===== src/rtl/hamming_fitness_evaluator_if.sv =====
// Request/response bundle between the GA core (master) and a fitness responder (slave).
interface hamming_fitness_evaluator_if #(
  parameter int IndividualWidth = 32,
  parameter int ErrorWidth      = 32
);
  logic                       fitnessStart;
  logic [IndividualWidth-1:0] fitnessIndividual;
  logic                       fitnessFinish;
  logic [ErrorWidth-1:0]      fitnessError;

  modport master (
    output fitnessStart,
    output fitnessIndividual,
    input  fitnessFinish,
    input  fitnessError
  );

  modport slave (
    input  fitnessStart,
    input  fitnessIndividual,
    output fitnessFinish,
    output fitnessError
  );
endinterface


===== src/rtl/hamming_fitness_evaluator.sv =====
// Serial Hamming-distance fitness responder: error = popcount(individual ^ Target), BitsPerCycle per clock.
// Optional result cache for repeated individuals is enabled by defining FITNESS_CACHE_EN.
module hamming_fitness_evaluator #(
  parameter int                         IndividualWidth = 32,
  parameter int                         ErrorWidth      = 32,
  parameter int                         BitsPerCycle    = 4,
  parameter logic [IndividualWidth-1:0] Target          = {16{2'b10}}
) (
  input  logic                      clk,
  input  logic                      rst,
  hamming_fitness_evaluator_if.slave fit
);
  localparam int Chunks   = IndividualWidth / BitsPerCycle;
  localparam int AccWidth = $clog2(IndividualWidth + 1);
  localparam int CntWidth = (Chunks > 1) ? $clog2(Chunks) : 1;

  typedef enum logic [1:0] {
    IDLE = 2'd0,
    BUSY = 2'd1,
    DONE = 2'd2
  } state_t;

  function automatic logic [AccWidth-1:0] popCount(input logic [BitsPerCycle-1:0] v);
    logic [AccWidth-1:0] n;
    n = {AccWidth{1'b0}};
    for (int i = 0; i < BitsPerCycle; i++) begin
      n = n + AccWidth'(v[i]);
    end
    return n;
  endfunction

  state_t                     state_r;
  state_t                     stateNext_s;
  logic                       startPrev_r;
  logic                       startRise_s;
  logic [IndividualWidth-1:0] diff_r;
  logic [AccWidth-1:0]        acc_r;
  logic [CntWidth-1:0]        cnt_r;
  logic                       lastChunk_s;
  logic                       cacheHit_s;
  logic [AccWidth-1:0]        cacheErrorSel_s;

  assign startRise_s = fit.fitnessStart & ~startPrev_r;
  assign lastChunk_s = (cnt_r == CntWidth'(Chunks - 1));

`ifdef FITNESS_CACHE_EN
  logic                       cacheValid_r;
  logic [IndividualWidth-1:0] cacheIndividual_r;
  logic [AccWidth-1:0]        cacheError_r;
  logic [IndividualWidth-1:0] pendIndividual_r;

  assign cacheHit_s      = cacheValid_r && (fit.fitnessIndividual == cacheIndividual_r);
  assign cacheErrorSel_s = cacheError_r;

  // Cache bookkeeping; a hit rewrites the same entry, which is harmless.
  always_ff @(posedge clk) begin
    if (rst) begin
      cacheValid_r      <= 1'b0;
      cacheIndividual_r <= {IndividualWidth{1'b0}};
      cacheError_r      <= {AccWidth{1'b0}};
      pendIndividual_r  <= {IndividualWidth{1'b0}};
    end else begin
      if (state_r == IDLE && startRise_s) begin
        pendIndividual_r <= fit.fitnessIndividual;
      end
      if (state_r == DONE) begin
        cacheValid_r      <= 1'b1;
        cacheIndividual_r <= pendIndividual_r;
        cacheError_r      <= acc_r;
      end
    end
  end
`else
  assign cacheHit_s      = 1'b0;
  assign cacheErrorSel_s = {AccWidth{1'b0}};
`endif

  // State register.
  always_ff @(posedge clk) begin
    if (rst) begin
      state_r <= IDLE;
    end else begin
      state_r <= stateNext_s;
    end
  end

  // Next-state decode; requests outside IDLE are dropped.
  always_comb begin
    stateNext_s = state_r;
    case (state_r)
      IDLE: begin
        if (startRise_s) begin
          if (cacheHit_s) begin
            stateNext_s = DONE;
          end else begin
            stateNext_s = BUSY;
          end
        end else begin
          stateNext_s = IDLE;
        end
      end
      BUSY: begin
        if (lastChunk_s) begin
          stateNext_s = DONE;
        end else begin
          stateNext_s = BUSY;
        end
      end
      DONE:    stateNext_s = IDLE;
      default: stateNext_s = IDLE;
    endcase
  end

  // Datapath and registered result; a cache hit preloads the accumulator with the stored error.
  always_ff @(posedge clk) begin
    if (rst) begin
      startPrev_r       <= 1'b0;
      diff_r            <= {IndividualWidth{1'b0}};
      acc_r             <= {AccWidth{1'b0}};
      cnt_r             <= {CntWidth{1'b0}};
      fit.fitnessFinish <= 1'b0;
      fit.fitnessError  <= {ErrorWidth{1'b0}};
    end else begin
      startPrev_r       <= fit.fitnessStart;
      fit.fitnessFinish <= 1'b0;
      case (state_r)
        IDLE: begin
          if (startRise_s) begin
            diff_r <= fit.fitnessIndividual ^ Target;
            acc_r  <= cacheHit_s ? cacheErrorSel_s : {AccWidth{1'b0}};
            cnt_r  <= {CntWidth{1'b0}};
          end
        end
        BUSY: begin
          acc_r  <= acc_r + popCount(diff_r[BitsPerCycle-1:0]);
          diff_r <= diff_r >> BitsPerCycle;
          cnt_r  <= cnt_r + CntWidth'(1);
        end
        DONE: begin
          fit.fitnessFinish <= 1'b1;
          fit.fitnessError  <= ErrorWidth'(acc_r);
        end
        default: begin
          fit.fitnessFinish <= 1'b0;
        end
      endcase
    end
  end
endmodule

===== src/flat_wrapper.sv =====
// flat-port wrapper written by rule: the top's interface ports become plain ports
module hamming_fitness_evaluator_flat 
#(
  parameter int                         IndividualWidth = 32,
  parameter int                         ErrorWidth      = 32,
  parameter int                         BitsPerCycle    = 4,
  parameter logic [IndividualWidth-1:0] Target          = {16{2'b10}}
)
  (clk, rst, fit_fitnessStart, fit_fitnessIndividual, fit_fitnessFinish, fit_fitnessError);
  hamming_fitness_evaluator_if #(.IndividualWidth(IndividualWidth), .ErrorWidth(ErrorWidth)) fit_i ();
  input  logic clk;
  input  logic rst;
  input wire logic [$bits(fit_i.fitnessStart)-1:0] fit_fitnessStart;
  input wire logic [$bits(fit_i.fitnessIndividual)-1:0] fit_fitnessIndividual;
  output wire logic [$bits(fit_i.fitnessFinish)-1:0] fit_fitnessFinish;
  output wire logic [$bits(fit_i.fitnessError)-1:0] fit_fitnessError;
  assign fit_i.fitnessStart = fit_fitnessStart;
  assign fit_i.fitnessIndividual = fit_fitnessIndividual;
  assign fit_fitnessFinish = fit_i.fitnessFinish;
  assign fit_fitnessError = fit_i.fitnessError;
  hamming_fitness_evaluator #(.IndividualWidth(IndividualWidth), .ErrorWidth(ErrorWidth), .BitsPerCycle(BitsPerCycle), .Target(Target)) u_core (.clk(clk), .rst(rst), .fit(fit_i));
endmodule

===== config.mk =====
export PLATFORM = ihp-sg13g2
export DESIGN_NAME = hamming_fitness_evaluator_flat
export DESIGN_NICKNAME = d
export VERILOG_FILES = /design/src/rtl/hamming_fitness_evaluator_if.sv /design/src/rtl/hamming_fitness_evaluator.sv /design/src/flat_wrapper.sv
export SDC_FILE = /design/constraint.sdc
export NUM_CORES = 1
export LEC_CHECK = 0
export BUFFER_PORTS_ARGS = -buffer_cell sg13g2_buf_4
export CAP_MARGIN = 10
export CORE_MARGIN = 20
export CORE_UTILIZATION = 30
export CTS_CLUSTER_DIAMETER = 40
export DETAILED_ROUTE_END_ITERATION = 10
export RECOVER_POWER = 100
export SLEW_MARGIN = 20
export SYNTH_ARGS = -nofsm -noshare
export SYNTH_HDL_FRONTEND = slang
export SYNTH_SLANG_ARGS = --single-unit

===== constraint.sdc =====
create_clock -name clk -period 1.7 [get_ports clk]
set_input_delay 0.17 -clock clk [delete_from_list [all_inputs] [get_ports clk]]
set_output_delay 0.17 -clock clk [all_outputs]
set_load 0.1 [all_outputs]

==> key figures, run 1 <==
Die
  • Core footprint: 15930 um^2
  • Die span in x: ~170 um
  • Die area: approximately 28000 um^2
  • Die height: about 170 um
  • Row cnt: 33
  • Initial core utilization: 30.88%
  • Top Ports: 68
  • Taps Inserted: 0

Routing
  • Wire length on Metal3: 4515 um
  • Post-route DRC: 0
  • Via count: between 2000 and 2500
  • Antenna Nets Post-Route: 0
  • Wire per inst: around 22 um
  • Drt via density: roughly 5.2
  • Post-Route WL: 9612 um
  • DR pass1 iterations: 4
  • Metal2 Wirelength: roughly 5000 um
  • WL Metal4: 80 um
  • First DRT Iteration DRCs: 94

Clocking
  • Clock Tree Buf Depth: 2
  • Clock latency on the worst-skew pair: ~0.23 ns
  • Cts repair resizes: 0
  • Clock Sinks: 51
  • Buffer count from post-CTS setup fixing: 0
  • Hold_buf cts: 0
  • CTS root buffer: buf_4
  • CTS tree: built
  • H-tree levels: 3
  • Worst-path clk slew: roughly 0.05 ns
  • Num CTS Buffers: 9

Cells and area
  • Fin area: 6000 um^2
  • Non-filler cells, final: 445
  • Fin nets: approximately 480
  • # diodes: 0
  • Filler cells: between 1000 and 1500
  • Layout cell share with drive strength beyond 1: between 10 and 15%
  • Layout area overhead: 21.98%

Timing
  • Final setup viols: 0
  • Unrepaired setup endpoints after global routing: no
  • Clock Skews: ~0.0095 ns
  • Peak Freq: 704.3 MHz
  • Worst setup margin: 0.2801 ns
  • Final slew viol count: 0
  • Least-Margin Pin Slew: 0.5844 ns
  • Final min period: between 1 and 1.5 ns
  • Final Hold Fails: 0
  • Max-Slew Margin vs Limit: about three quarters
  • Setup TNS: 0 ns
  • Final Cycle Share: a little over four fifths
  • Max-fanout violation count: 0

GRT
  • Initial antenna violation count: 0
  • Gr ovfl total: 0
  • First-pass GRT wire length: between 15000 and 20000 um
  • Vias in the first global route: 2393
  • Largest net degree at the start of global routing: 9
  • Gr usage total: under 10%

Yosys
  • Post-Syn Area per Cell: 14.73 um^2
  • Post-synthesis compound-gate area fraction: between 10% and 20%
  • Register area share after synthesis: 50.80%
  • Post-synthesis simple-gate area fraction: around a fifth
  • Xor/xnor share of the synthesized area: 1.181%
  • Cell count after synthesis: roughly 330
  • Synth cell types: 28
  • Post-synthesis mux area share: less than 1%
  • YS warnings: 1
  • Netlist Area Pre-Place: a little under 5000 um^2
  • Main combinational cell family by area after synthesis: simple AND/OR/NAND/NOR gates
  • #FFs+latches synth: ~50

Pwr
  • Peak supply drop: 4069 uV
  • Leakage: 633.7 nW
  • Combinational Power Share: between 10% and 20%
  • Net Sw Power: ~540 uW
  • Net Sw Frac: roughly a fifth
  • Power Density: 423.6 nW/um^2
  • Clock power frac: about 18%
  • Cell-internal power: between 2 and 2.5 mW
  • Reg power frac: about two thirds

Worst hold path
  • Min-Delay Path Class: in -> reg

Run status
  • Status: complete, no violations

Placement
  • Placed cell count: ~430
  • Post-DP Area: slightly below 6000 um^2
  • Hpwl dp: between 7000 and 8000 um
  • Placer Congestion: roughly 0.51
  • IO buf count: between 40 and 50
  • Post-place setup slack: 0.3771 ns

Worst setup path
  • Critical path capture point type: flop
  • Setup CP Type: reg -> reg
  • Critical path arrival: 1.54 ns
  • CP Max Fanout: 7
  • Critical path startpoint category: flop
  • Critical Path RT: around 1.8 ns

Job
  • Max Cap Viol: 0
-- metrics by stage --
stage	power (mW)	util, %	hold WS [ns]
3_3_place_gp	2.089	37.15	0.2889
2_1_floorplan	2.010	-	0.2410
6_report	2.542	37.67	0.07883
3_5_place_dp	2.095	37.15	0.2935
4_1_cts	2.559	38.14	0.06866
5_1_grt	2.636	37.67	0.05877
-- sequential cells by signal, indices dropped and copies added, names as in the netlist --
name,cells
u_core.diff_r,32
u_core.acc_r,6
u_core.fit.fitnessError,6
u_core.cnt_r,3
u_core.state_r,2
u_core.fit.fitnessFinish,1
u_core.startPrev_r,1
-- critical path, cell delays in order, from the launching register on --
cell,delay (ns)
dfrbpq_1,0.25
nand3_1,0.15
a221oi_1,0.20
a21oi_1,0.10
nand2b_1,0.21
nor4_1,0.20
mux2_1,0.20
-- cell usage after synthesis (all sizes together) --
cell | instances | area [um^2]
a21oi | 29 | 263.1
a221oi | 7 | 101.6
a22oi | 20 | 217.0
and2 | 3 | 27.22
and3 | 1 | 12.70
and4 | 1 | 14.52
buf | 46 | 337.5
dfrbpq | 51 | 2498
inv | 16 | 87.09
mux2 | 1 | 18.14
nand2 | 37 | 268.5
nand2b | 3 | 32.66
nand3 | 5 | 45.36
nand3b | 2 | 25.40
nand4 | 2 | 21.77
nor2 | 56 | 406.4
nor2b | 5 | 45.36
nor3 | 8 | 72.58
nor4 | 2 | 32.66
o21ai | 30 | 272.2
or3 | 2 | 29.03
or4 | 1 | 16.33
tiehi | 1 | 7.258
tielo | 1 | 7.258
xnor2 | 4 | 58.06
-- cells in the final DEF, fill, tap and decap left out, drive strengths merged, types with 3 or more instances in the layout --
| cell type | netlist | final |
|---|---|---|
| inv | 16 | 21 |
| a22oi | 20 | 20 |
| nor2b | 5 | 5 |
| a21oi | 29 | 29 |
| nor3 | 8 | 8 |
| dfrbpq | 51 | 51 |
| nor2 | 56 | 56 |
| tielo | 1 | 26 |
| nand2 | 37 | 37 |
| nand3 | 5 | 5 |
| xnor2 | 4 | 4 |
| nand2b | 3 | 3 |
| o21ai | 30 | 30 |
| and2 | 3 | 3 |
| buf | 46 | 77 |
| tiehi | 1 | 51 |
| a221oi | 7 | 7 |
-- layout make-up --
type | instances | area, um^2 | area share, %
Multi-Input combinational cell | 219 | 1965 | 32.75
Timing Repair Buffer | 68 | 733.0 | 12.22
Tie cell | 77 | 558.8 | 9.314
Clock inverter | 5 | 27.22 | 0.4536
Sequential cell | 51 | 2498 | 41.64
Clock buffer | 9 | 130.6 | 2.177
Inverter | 16 | 87.09 | 1.451
-- power by group through the flow --
stage	logic, mW	registers, mW	clock network (mW)
after floorplan	0.276	1.73	0
after global routing	0.386	1.72	0.527
after CTS	0.352	1.72	0.486
final	0.353	1.72	0.467
after global placement	0.346	1.74	0
after detailed placement	0.351	1.74	0
-- cells by family after synthesis --
family / after synthesis
compound gates: 86
xor+xnor: 4
buf+inv: 62
flops: 51
mux: 1
other cells: 2
simple gates: 128
-- layer usage --
metal	vias up	GRT usage [%]	share of wire (%)
Metal1	1290	-	-
Metal2	996	11.27	52
Metal3	26	7.957	47
Metal4	0	0	0.83
Metal5	-	0	0
-- worst paths after layout --
kind,cells past startpoint,slack (ns),to,startpoint
max,6,0.28,u_core.acc_r[5],u_core.diff_r[2]
min,2,0.08,u_core.diff_r[1],fit_fitnessIndividual[1]
max reg2reg,6,0.28,u_core.acc_r[5],u_core.diff_r[2]
min reg2reg,2,0.30,u_core.fit.fitnessError[1],u_core.fit.fitnessError[1]
(Power assumes the default switching activity.)
==> run 2: changes to the inputs <==
ABC_AREA = 1   (was default)
clock period = 1.1 ns   (was 1.7 ns; I/O delays follow)
==> run 2 against run 1 <==
  * The flow now finishes with violations (negative setup slack)
  * Cell count shrank 2.0%
  * Via count shrank 5.8%
  * Global-route usage grew 0.082 points
  * Die area shrank 4.8%
  * Maximum frequency grew 6.0%
  * Non-clock buffer count grew 22
  * Combinational power grew 63%
  * Power grew 56%
  * Design area shrank 0.24%
  * Flip-flop and latch count is the same
  * Critical path type unchanged
  * Critical endpoint is now u_core.acc_r[4]
==> key figures, run 2 <==
Timing
  • Worst setup margin: -0.2391 ns (-0.5192 ns)
  • Max-Slew Margin vs Limit: 83.01% (+6.3 points)
  • Final min period: 1.339 ns (-0.08084 ns)
  • Hold slack: 0.01892 ns (-0.05991 ns)
  • Peak Freq: 746.8 MHz (+6.0%)
  • Clock Skews: 0.005429 ns (-0.004030 ns)
  • Unrepaired setup endpoints after global routing: yes
  • Final setup viols: 5 (+5)
  • Least-Margin Pin Slew: 0.4261 ns (-0.1583 ns)
  • Final Cycle Share: 121.7% (+38 points)
  • Final Hold Fails: 0 (unchanged)
  • Final slew viol count: 0 (unchanged)
  • Max-fanout violation count: 0 (unchanged)

Cells and area
  • Most frequent cells in the layout: tiehi, dfrbpq_1, buf_1, buf_4
  • Commonest non-fill, non-tap cell in the layout: tiehi
  • Top Registers: u_core.diff_r (32), u_core.acc_r (6), u_core.fit.fitnessError (6)
  • Largest register FFs: 32 (unchanged)
  • Fin nets: 468 (-1.9%)
  • Reg with most FFs: u_core.diff_r
  • Layout area overhead: 29.83%
  • Layout cell share with drive strength beyond 1: 18.12% (+8.0 points)
  • Final core utilization: 40.11% (+2.4 points)
  • # diodes: 0 (unchanged)

Run status
  • Status: finished with violations
  • Failing checks: negative setup slack

Clocking
  • CTS root buffer: buf_4
  • Clock latency on the worst-skew pair: 0.24 ns (about the same)
  • Hold_buf cts: 0 (unchanged)
  • Clock Sinks: 51 (unchanged)
  • CTS tree: built
  • Worst-path clk slew: 0.05 ns (about the same)
  • Clock Tree Buf Depth: 2 (unchanged)
  • H-tree levels: 3 (unchanged)
  • Num CTS Buffers: 9 (unchanged)

Routing
  • First DRT Iteration DRCs: 107 (+14%)
  • Antenna Nets Post-Route: 0 (unchanged)
  • DR pass1 iterations: 4 (unchanged)
  • Via count: 2179 (-5.8%)
  • Post-Route WL: 9328 um (-3.0%)
  • Wire per inst: 21.39 um (-0.95%)
  • Post-route DRC: 0 (unchanged)
  • Drt via density: 4.998 (-3.8%)

Yosys
  • Synth area leaders: dfrbpq_1, a21oi_1, buf_1, nand2_1, a22oi_1
  • Register area share after synthesis: 54.20% (+3.4 points)
  • Post-synth top area cell: dfrbpq_1
  • Post-synthesis mux area share: 0% (-0.37 points)
  • Post-synthesis compound-gate area fraction: 18.84% (+1.5 points)
  • Main synth FF type: dfrbpq_1
  • #FFs+latches synth: 51 (unchanged)
  • Xor/xnor share of the synthesized area: 1.260% (+0.079 points)
  • YS warnings: 1 (unchanged)
  • Synth cell types: 24 (-14%)
  • Most frequent cell after synthesis: dfrbpq_1
  • Yosys top cell area share: 54.20% (+3.4 points)
  • Main combinational cell family by area after synthesis: compound AO/OA/AOI/OAI gates
  • Synth cell count leaders: dfrbpq_1, buf_1, a21oi_1
  • Post-Syn Area per Cell: 15.47 um^2 (+5.1%)
  • Cell count after synthesis: 298 (-11%)
  • Post-synthesis simple-gate area fraction: 14.45% (-6.9 points)
  • Netlist Area Pre-Place: 4610 um^2 (-6.3%)

Pwr
  • Power Density: 662.8 nW/um^2 (+56%)
  • Leakage: 578.1 nW (-8.8%)
  • Peak supply drop: 4422 uV (+8.7%)

GRT
  • Initial antenna violation count: 0 (unchanged)
  • Gr ovfl total: 0 (unchanged)
  • Metal3 usage: 7.256% (-0.70 points)
  • Vias in the first global route: 2300 (-3.9%)
  • Metal4 usage in global routing: 0.1543% (+0.15 points)
  • Grt Metal2 use: 12.40% (+1.1 points)
  • Largest net degree at the start of global routing: 9 (unchanged)
  • Gr usage total: 4.795% (+0.082 points)
  • GRT Max-Usage Layer: Metal2
  • First-pass GRT wire length: 14400 um (-5.1%)

Die
  • Core footprint: 14920 um^2 (-6.3%)
  • Initial core utilization: 30.90% (about the same)
  • Taps Inserted: 0 (unchanged)
  • Row cnt: 32 (-3.0%)
  • Die span in x: 164.0 um (-2.4%)
  • Die area: 26880 um^2 (-4.8%)
  • Die height: 164.0 um (-2.4%)
  • Top Ports: 68 (unchanged)

Worst setup path
  • Setup CP Type: reg -> reg
  • Critical path startpoint category: flop
  • Critical Path RT: 1.21 ns (-0.61 ns)
  • CP Max Fanout: 3 (-4)
  • Critical path arrival: 1.45 ns (-0.09 ns)
  • Critical path capture point type: flop

Worst hold path
  • Min-Delay Path Class: in -> reg

Placement
  • IO buf count: 41 (unchanged)
  • Hpwl dp: 7328 um (-5.8%)
  • Placer Congestion: 0.5058 (-1.4%)

Job
  • Max Cap Viol: 0 (unchanged)
## run 2: changes by cell type in the layout (fill, tap and decap cells not counted), moves of 4 or more
cell | previous run | this run
nor3_1 | 8 | 4
nor2_1 | 56 | 15
inv_1 | 21 | 35
buf_2 | 0 | 9
nor2b_1 | 5 | 0
o21ai_1 | 30 | 23
nand2_1 | 37 | 27
a21oi_1 | 29 | 35
nor2_2 | 0 | 4
nand2b_1 | 3 | 7
nand2_2 | 0 | 12
buf_1 | 35 | 44
## run 2: critical path: stages (launching register included)
cell	delay, ns
dfrbpq_2	0.21
xnor2_1	0.11
nand2_2	0.09
a21oi_2	0.09
xnor2_1	0.13
nand2_2	0.09
nand2_2	0.05
nand2_2	0.06
nand2_2	0.05
buf_1	0.08
nand2_2	0.06
nand2_2	0.03
nand3_1	0.06
a21oi_1	0.08
## run 2: logic make-up (layout without fill, tap and decap cells)
kind of cell	count (synthesis)	in the layout
AO/OA/AOI/OAI	87	87
flip-flops	51	51
buffers and inverters	74	137
XOR/XNOR	4	4
other	2	77
AND/OR/NAND/NOR	80	80
## run 2: routing by layer
metal / vias to the layer above / part of all wire [%] / routed length (um)
Metal2: 938 / 57 / 5300
Metal4: 0 / 2.6 / 238
Metal1: 1207 / - / -
Metal5: - / 0 / 0
Metal3: 34 / 41 / 3788
## run 2: worst paths after layout
| path | from | endpoint | slack [ns] | depth (start not counted) |
|---|---|---|---|---|
| max | u_core.diff_r[1] | u_core.acc_r[4] | -0.24 | 13 |
| min | fit_fitnessIndividual[29] | u_core.diff_r[29] | 0.02 | 2 |
| max reg2reg | u_core.diff_r[1] | u_core.acc_r[4] | -0.24 | 13 |
| min reg2reg | u_core.diff_r[5] | u_core.diff_r[5] | 0.31 | 2 |
## run 2: repair_timing
action	CTS	global route
setup endpoints to repair	4	37
pin swaps	2	11
setup buffers	9	5
gates resized for setup	2	13
## run 2: cell type report
cell class	instances	area [um^2]
clock inverters	5	27.22
multi-input cells	171	1624
tie cells	77	558.8
fillers	974	8936
repair buffers	90	956.2
flip-flops and latches	51	2504
inverters	33	185.1
clock buffers	9	130.6
## run 2: through the flow
step / power, mW / instances / worst slack, ns / instance area, um^2 / TNS (ns)
floorplan: 3.086 / 373 / -0.01163 / 5158 / -0.01163
global placement: 3.226 / 413 / -0.05959 / 5768 / -0.08531
detailed placement: 3.237 / 413 / -0.1375 / 5768 / -0.3595
CTS: 3.984 / 435 / -0.1486 / 5993 / -0.4974
global route: 4.124 / 436 / -0.3120 / 5986 / -1.983
finish: 3.967 / 436 / -0.2391 / 5986 / -0.9164
## run 2: where the power goes
part | internal, mW | total [mW] | switching, mW
logic | 0.186 | 0.576 | 0.390
clock network | 0.316 | 0.734 | 0.418
registers | 2.62 | 2.66 | 0.0370
==> run 3: changes to the inputs <==
ABC_AREA = default   (was 1)
==> run 3 against run 2 <==
  * The flow still finishes with violations (negative setup slack)
  * Design area rose by 5.8%
  * Largest cell class unchanged
  * Clock power up 2%
  * Flip-flop and latch count unchanged
  * Sequential power about the same
  * Clock skew up 0.0041 ns
  * Maximum frequency up 9.6%
  * Power rose by 1.2%
  * Core utilization shrank 0.37 points
  * Die area is 5.0% higher
  * Sequential share of layout area decreased by 2.3 points
  * Count of clock-buffer cells in the layout rose by 2
==> key figures, run 3 (synthesis results as in run 1) <==
Placement
  • Post-DP Area: 6171 um^2 (+7.0%)
  • Hpwl dp: 8011 um (+9.3%)
  • Placer Congestion: 0.4972 (-1.7%)
  • IO buf count: 41 (unchanged)

Timing
  • Unrepaired setup endpoints after global routing: yes
  • Final setup viols: 5 (unchanged)
  • Max-Slew Margin vs Limit: 83.13% (+0.12 points)
  • Final min period: 1.222 ns (-0.1170 ns)
  • Least-Margin Pin Slew: 0.4230 ns (-0.003096 ns)
  • Final Cycle Share: 111.1% (-11 points)
  • Clock Skews: 0.009500 ns (+0.004071 ns)
  • Final Hold Fails: 0 (unchanged)
  • Worst setup margin: -0.1220 ns (+0.1170 ns)
  • Setup TNS: -0.4725 ns (+0.4439 ns)
  • Peak Freq: 818.3 MHz (+9.6%)
  • Hold slack: 0.01769 ns (-0.001227 ns)
  • Max-fanout violation count: 0 (unchanged)
  • Final slew viol count: 0 (unchanged)

Clocking
  • H-tree levels: 3 (unchanged)
  • Clock latency on the worst-skew pair: 0.24 ns (about the same)
  • CTS root buffer: buf_4
  • CTS tree: built
  • Worst-path clk slew: 0.05 ns (about the same)
  • Num CTS Buffers: 9 (unchanged)
  • Clock Tree Buf Depth: 2 (unchanged)
  • Clock Sinks: 51 (unchanged)

Cells and area
  • Fin nets: 504 (+7.7%)
  • Layout cell share with drive strength beyond 1: 15.19% (-2.9 points)
  • Top Registers: u_core.diff_r (32), u_core.acc_r (6), u_core.fit.fitnessError (6)
  • Final core utilization: 39.75% (-0.37 points)
  • Layout area overhead: 28.70%
  • # diodes: 0 (unchanged)
  • Reg with most FFs: u_core.diff_r
  • Filler cells: 1032 (+6.0%)
  • Largest register FFs: 32 (unchanged)
  • Fin area: 6330 um^2 (+5.8%)
  • Commonest non-fill, non-tap cell in the layout: nor2_1
  • Most frequent cells in the layout: nor2_1, tiehi, buf_1, dfrbpq_1, buf_4

Worst setup path
  • Slowest stage delay, CP: 0.21 ns (about the same)
  • Setup CP Type: reg -> reg
  • Buf/Inv on CP: 1 (unchanged)
  • Critical path arrival: 1.34 ns (-0.11 ns)
  • Critical path startpoint category: flop
  • Critical Path Slowest Stage Cell: dfrbpq_2
  • Critical Path RT: 1.22 ns (about the same)
  • Top cell family by delay on the critical path: simple AND/OR/NAND/NOR gates
  • CP Max Fanout: 7 (+4)
  • Cells along the critical path: nand3_1 > buf_1 > o21ai_1 > a21oi_1 > nand2b_2 > nor4_2 > mux2_1
  • Critical path capture point type: flop

Die
  • Taps Inserted: 0 (unchanged)
  • Initial core utilization: 30.88% (about the same)
  • Row cnt: 33 (+3.1%)
  • Die height: 168.0 um (+2.5%)
  • Die area: 28240 um^2 (+5.0%)
  • Top Ports: 68 (unchanged)
  • Die span in x: 168.0 um (+2.5%)
  • Core footprint: 15930 um^2 (+6.7%)

Worst hold path
  • Min-Delay Path Class: in -> reg

GRT
  • Largest net degree at the start of global routing: 9 (unchanged)
  • Vias in the first global route: 2499 (+8.7%)
  • First-pass GRT wire length: 15590 um (+8.3%)
  • Gr ovfl total: 0 (unchanged)
  • Gr usage total: 4.872% (+0.076 points)
  • Initial antenna violation count: 0 (unchanged)

Routing
  • Wire per inst: 21.17 um (-1.1%)
  • Via count: 2407 (+10%)
  • Antenna Nets Post-Route: 0 (unchanged)
  • Metal2 Wirelength: 5609 um (+5.8%)
  • DR top layer: Metal4
  • Post-route DRC: 0 (unchanged)
  • First DRT Iteration DRCs: 135 (+26%)
  • WL Metal4: 147 um (-38%)
  • Drt via density: 5.078 (+1.6%)
  • DR pass1 iterations: 4 (unchanged)
  • Post-Route WL: 10030 um (+7.6%)
  • Wire length on Metal3: 4277 um (+13%)

Pwr
  • Leakage: 621.0 nW (+7.4%)
  • Peak supply drop: 5486 uV (+24%)
  • Power Density: 634.3 nW/um^2 (-4.3%)
  • Power Total: 4.016 mW (+1.2%)

Job
  • Max Cap Viol: 0 (unchanged)

Run status
  • Status: finished with violations
  • Failing checks: negative setup slack
## run 3: changes by cell type in the layout (fill, tap and decap cells not counted), moves of 3 or more
cell	before	now
inv_2	3	0
o21ai_1	23	30
buf_2	9	13
nand2b_1	7	2
nand2_2	12	1
nor3_1	4	7
inv_1	35	21
buf_1	44	48
nor2b_1	0	4
and2_1	0	3
a21oi_1	35	27
nand2_1	27	36
nor2_1	15	54
## run 3: report_power, final
part,internal (mW),switching (mW)
registers,2.62,0.0387
clock network,0.336,0.411
logic,0.204,0.408
## run 3: routing by layer
| metal | vias up | global-route usage [%] |
|---|---|---|
| Metal3 | 25 | 7.662 |
| Metal2 | 1030 | 12.29 |
| Metal4 | 0 | 0.09699 |
| Metal5 | - | 0 |
| Metal1 | 1352 | - |
## run 3: stage by stage
stage,setup WS [ns],instances
after floorplan,-0.008326,409
after global placement,-0.02284,453
after detailed placement,-0.1200,453
after CTS,-0.1128,470
after global routing,-0.1826,474
final,-0.1220,474
## run 3: what timing repair did
action                                 in CTS  in global routing
setup endpoints to repair                   4                 10
setup buffers                               1                  4
hold buffers                                0                  1
endpoints found under the hold margin       0                  1
resized for setup                           1                 12
pin swaps                                   5                 10
## run 3: cell type report
type	count	area, um^2	area share (%)
Clock buffer	11	145.2	2.293
Clock inverter	5	27.22	0.4299
Inverter	16	87.09	1.376
Tie cell	77	558.8	8.828
Sequential cell	51	2504	39.55
Timing Repair Buffer	95	994.3	15.71
Multi-Input combinational cell	219	2014	31.81
## run 3: final timing paths
path | from | endpoint | slack (ns) | cells past startpoint
max | u_core.diff_r[2] | u_core.acc_r[5] | -0.12 | 7
min | fit_fitnessIndividual[1] | u_core.diff_r[1] | 0.02 | 2
max reg2reg | u_core.diff_r[2] | u_core.acc_r[5] | -0.12 | 7
min reg2reg | u_core.fit.fitnessError[0] | u_core.fit.fitnessError[0] | 0.30 | 2
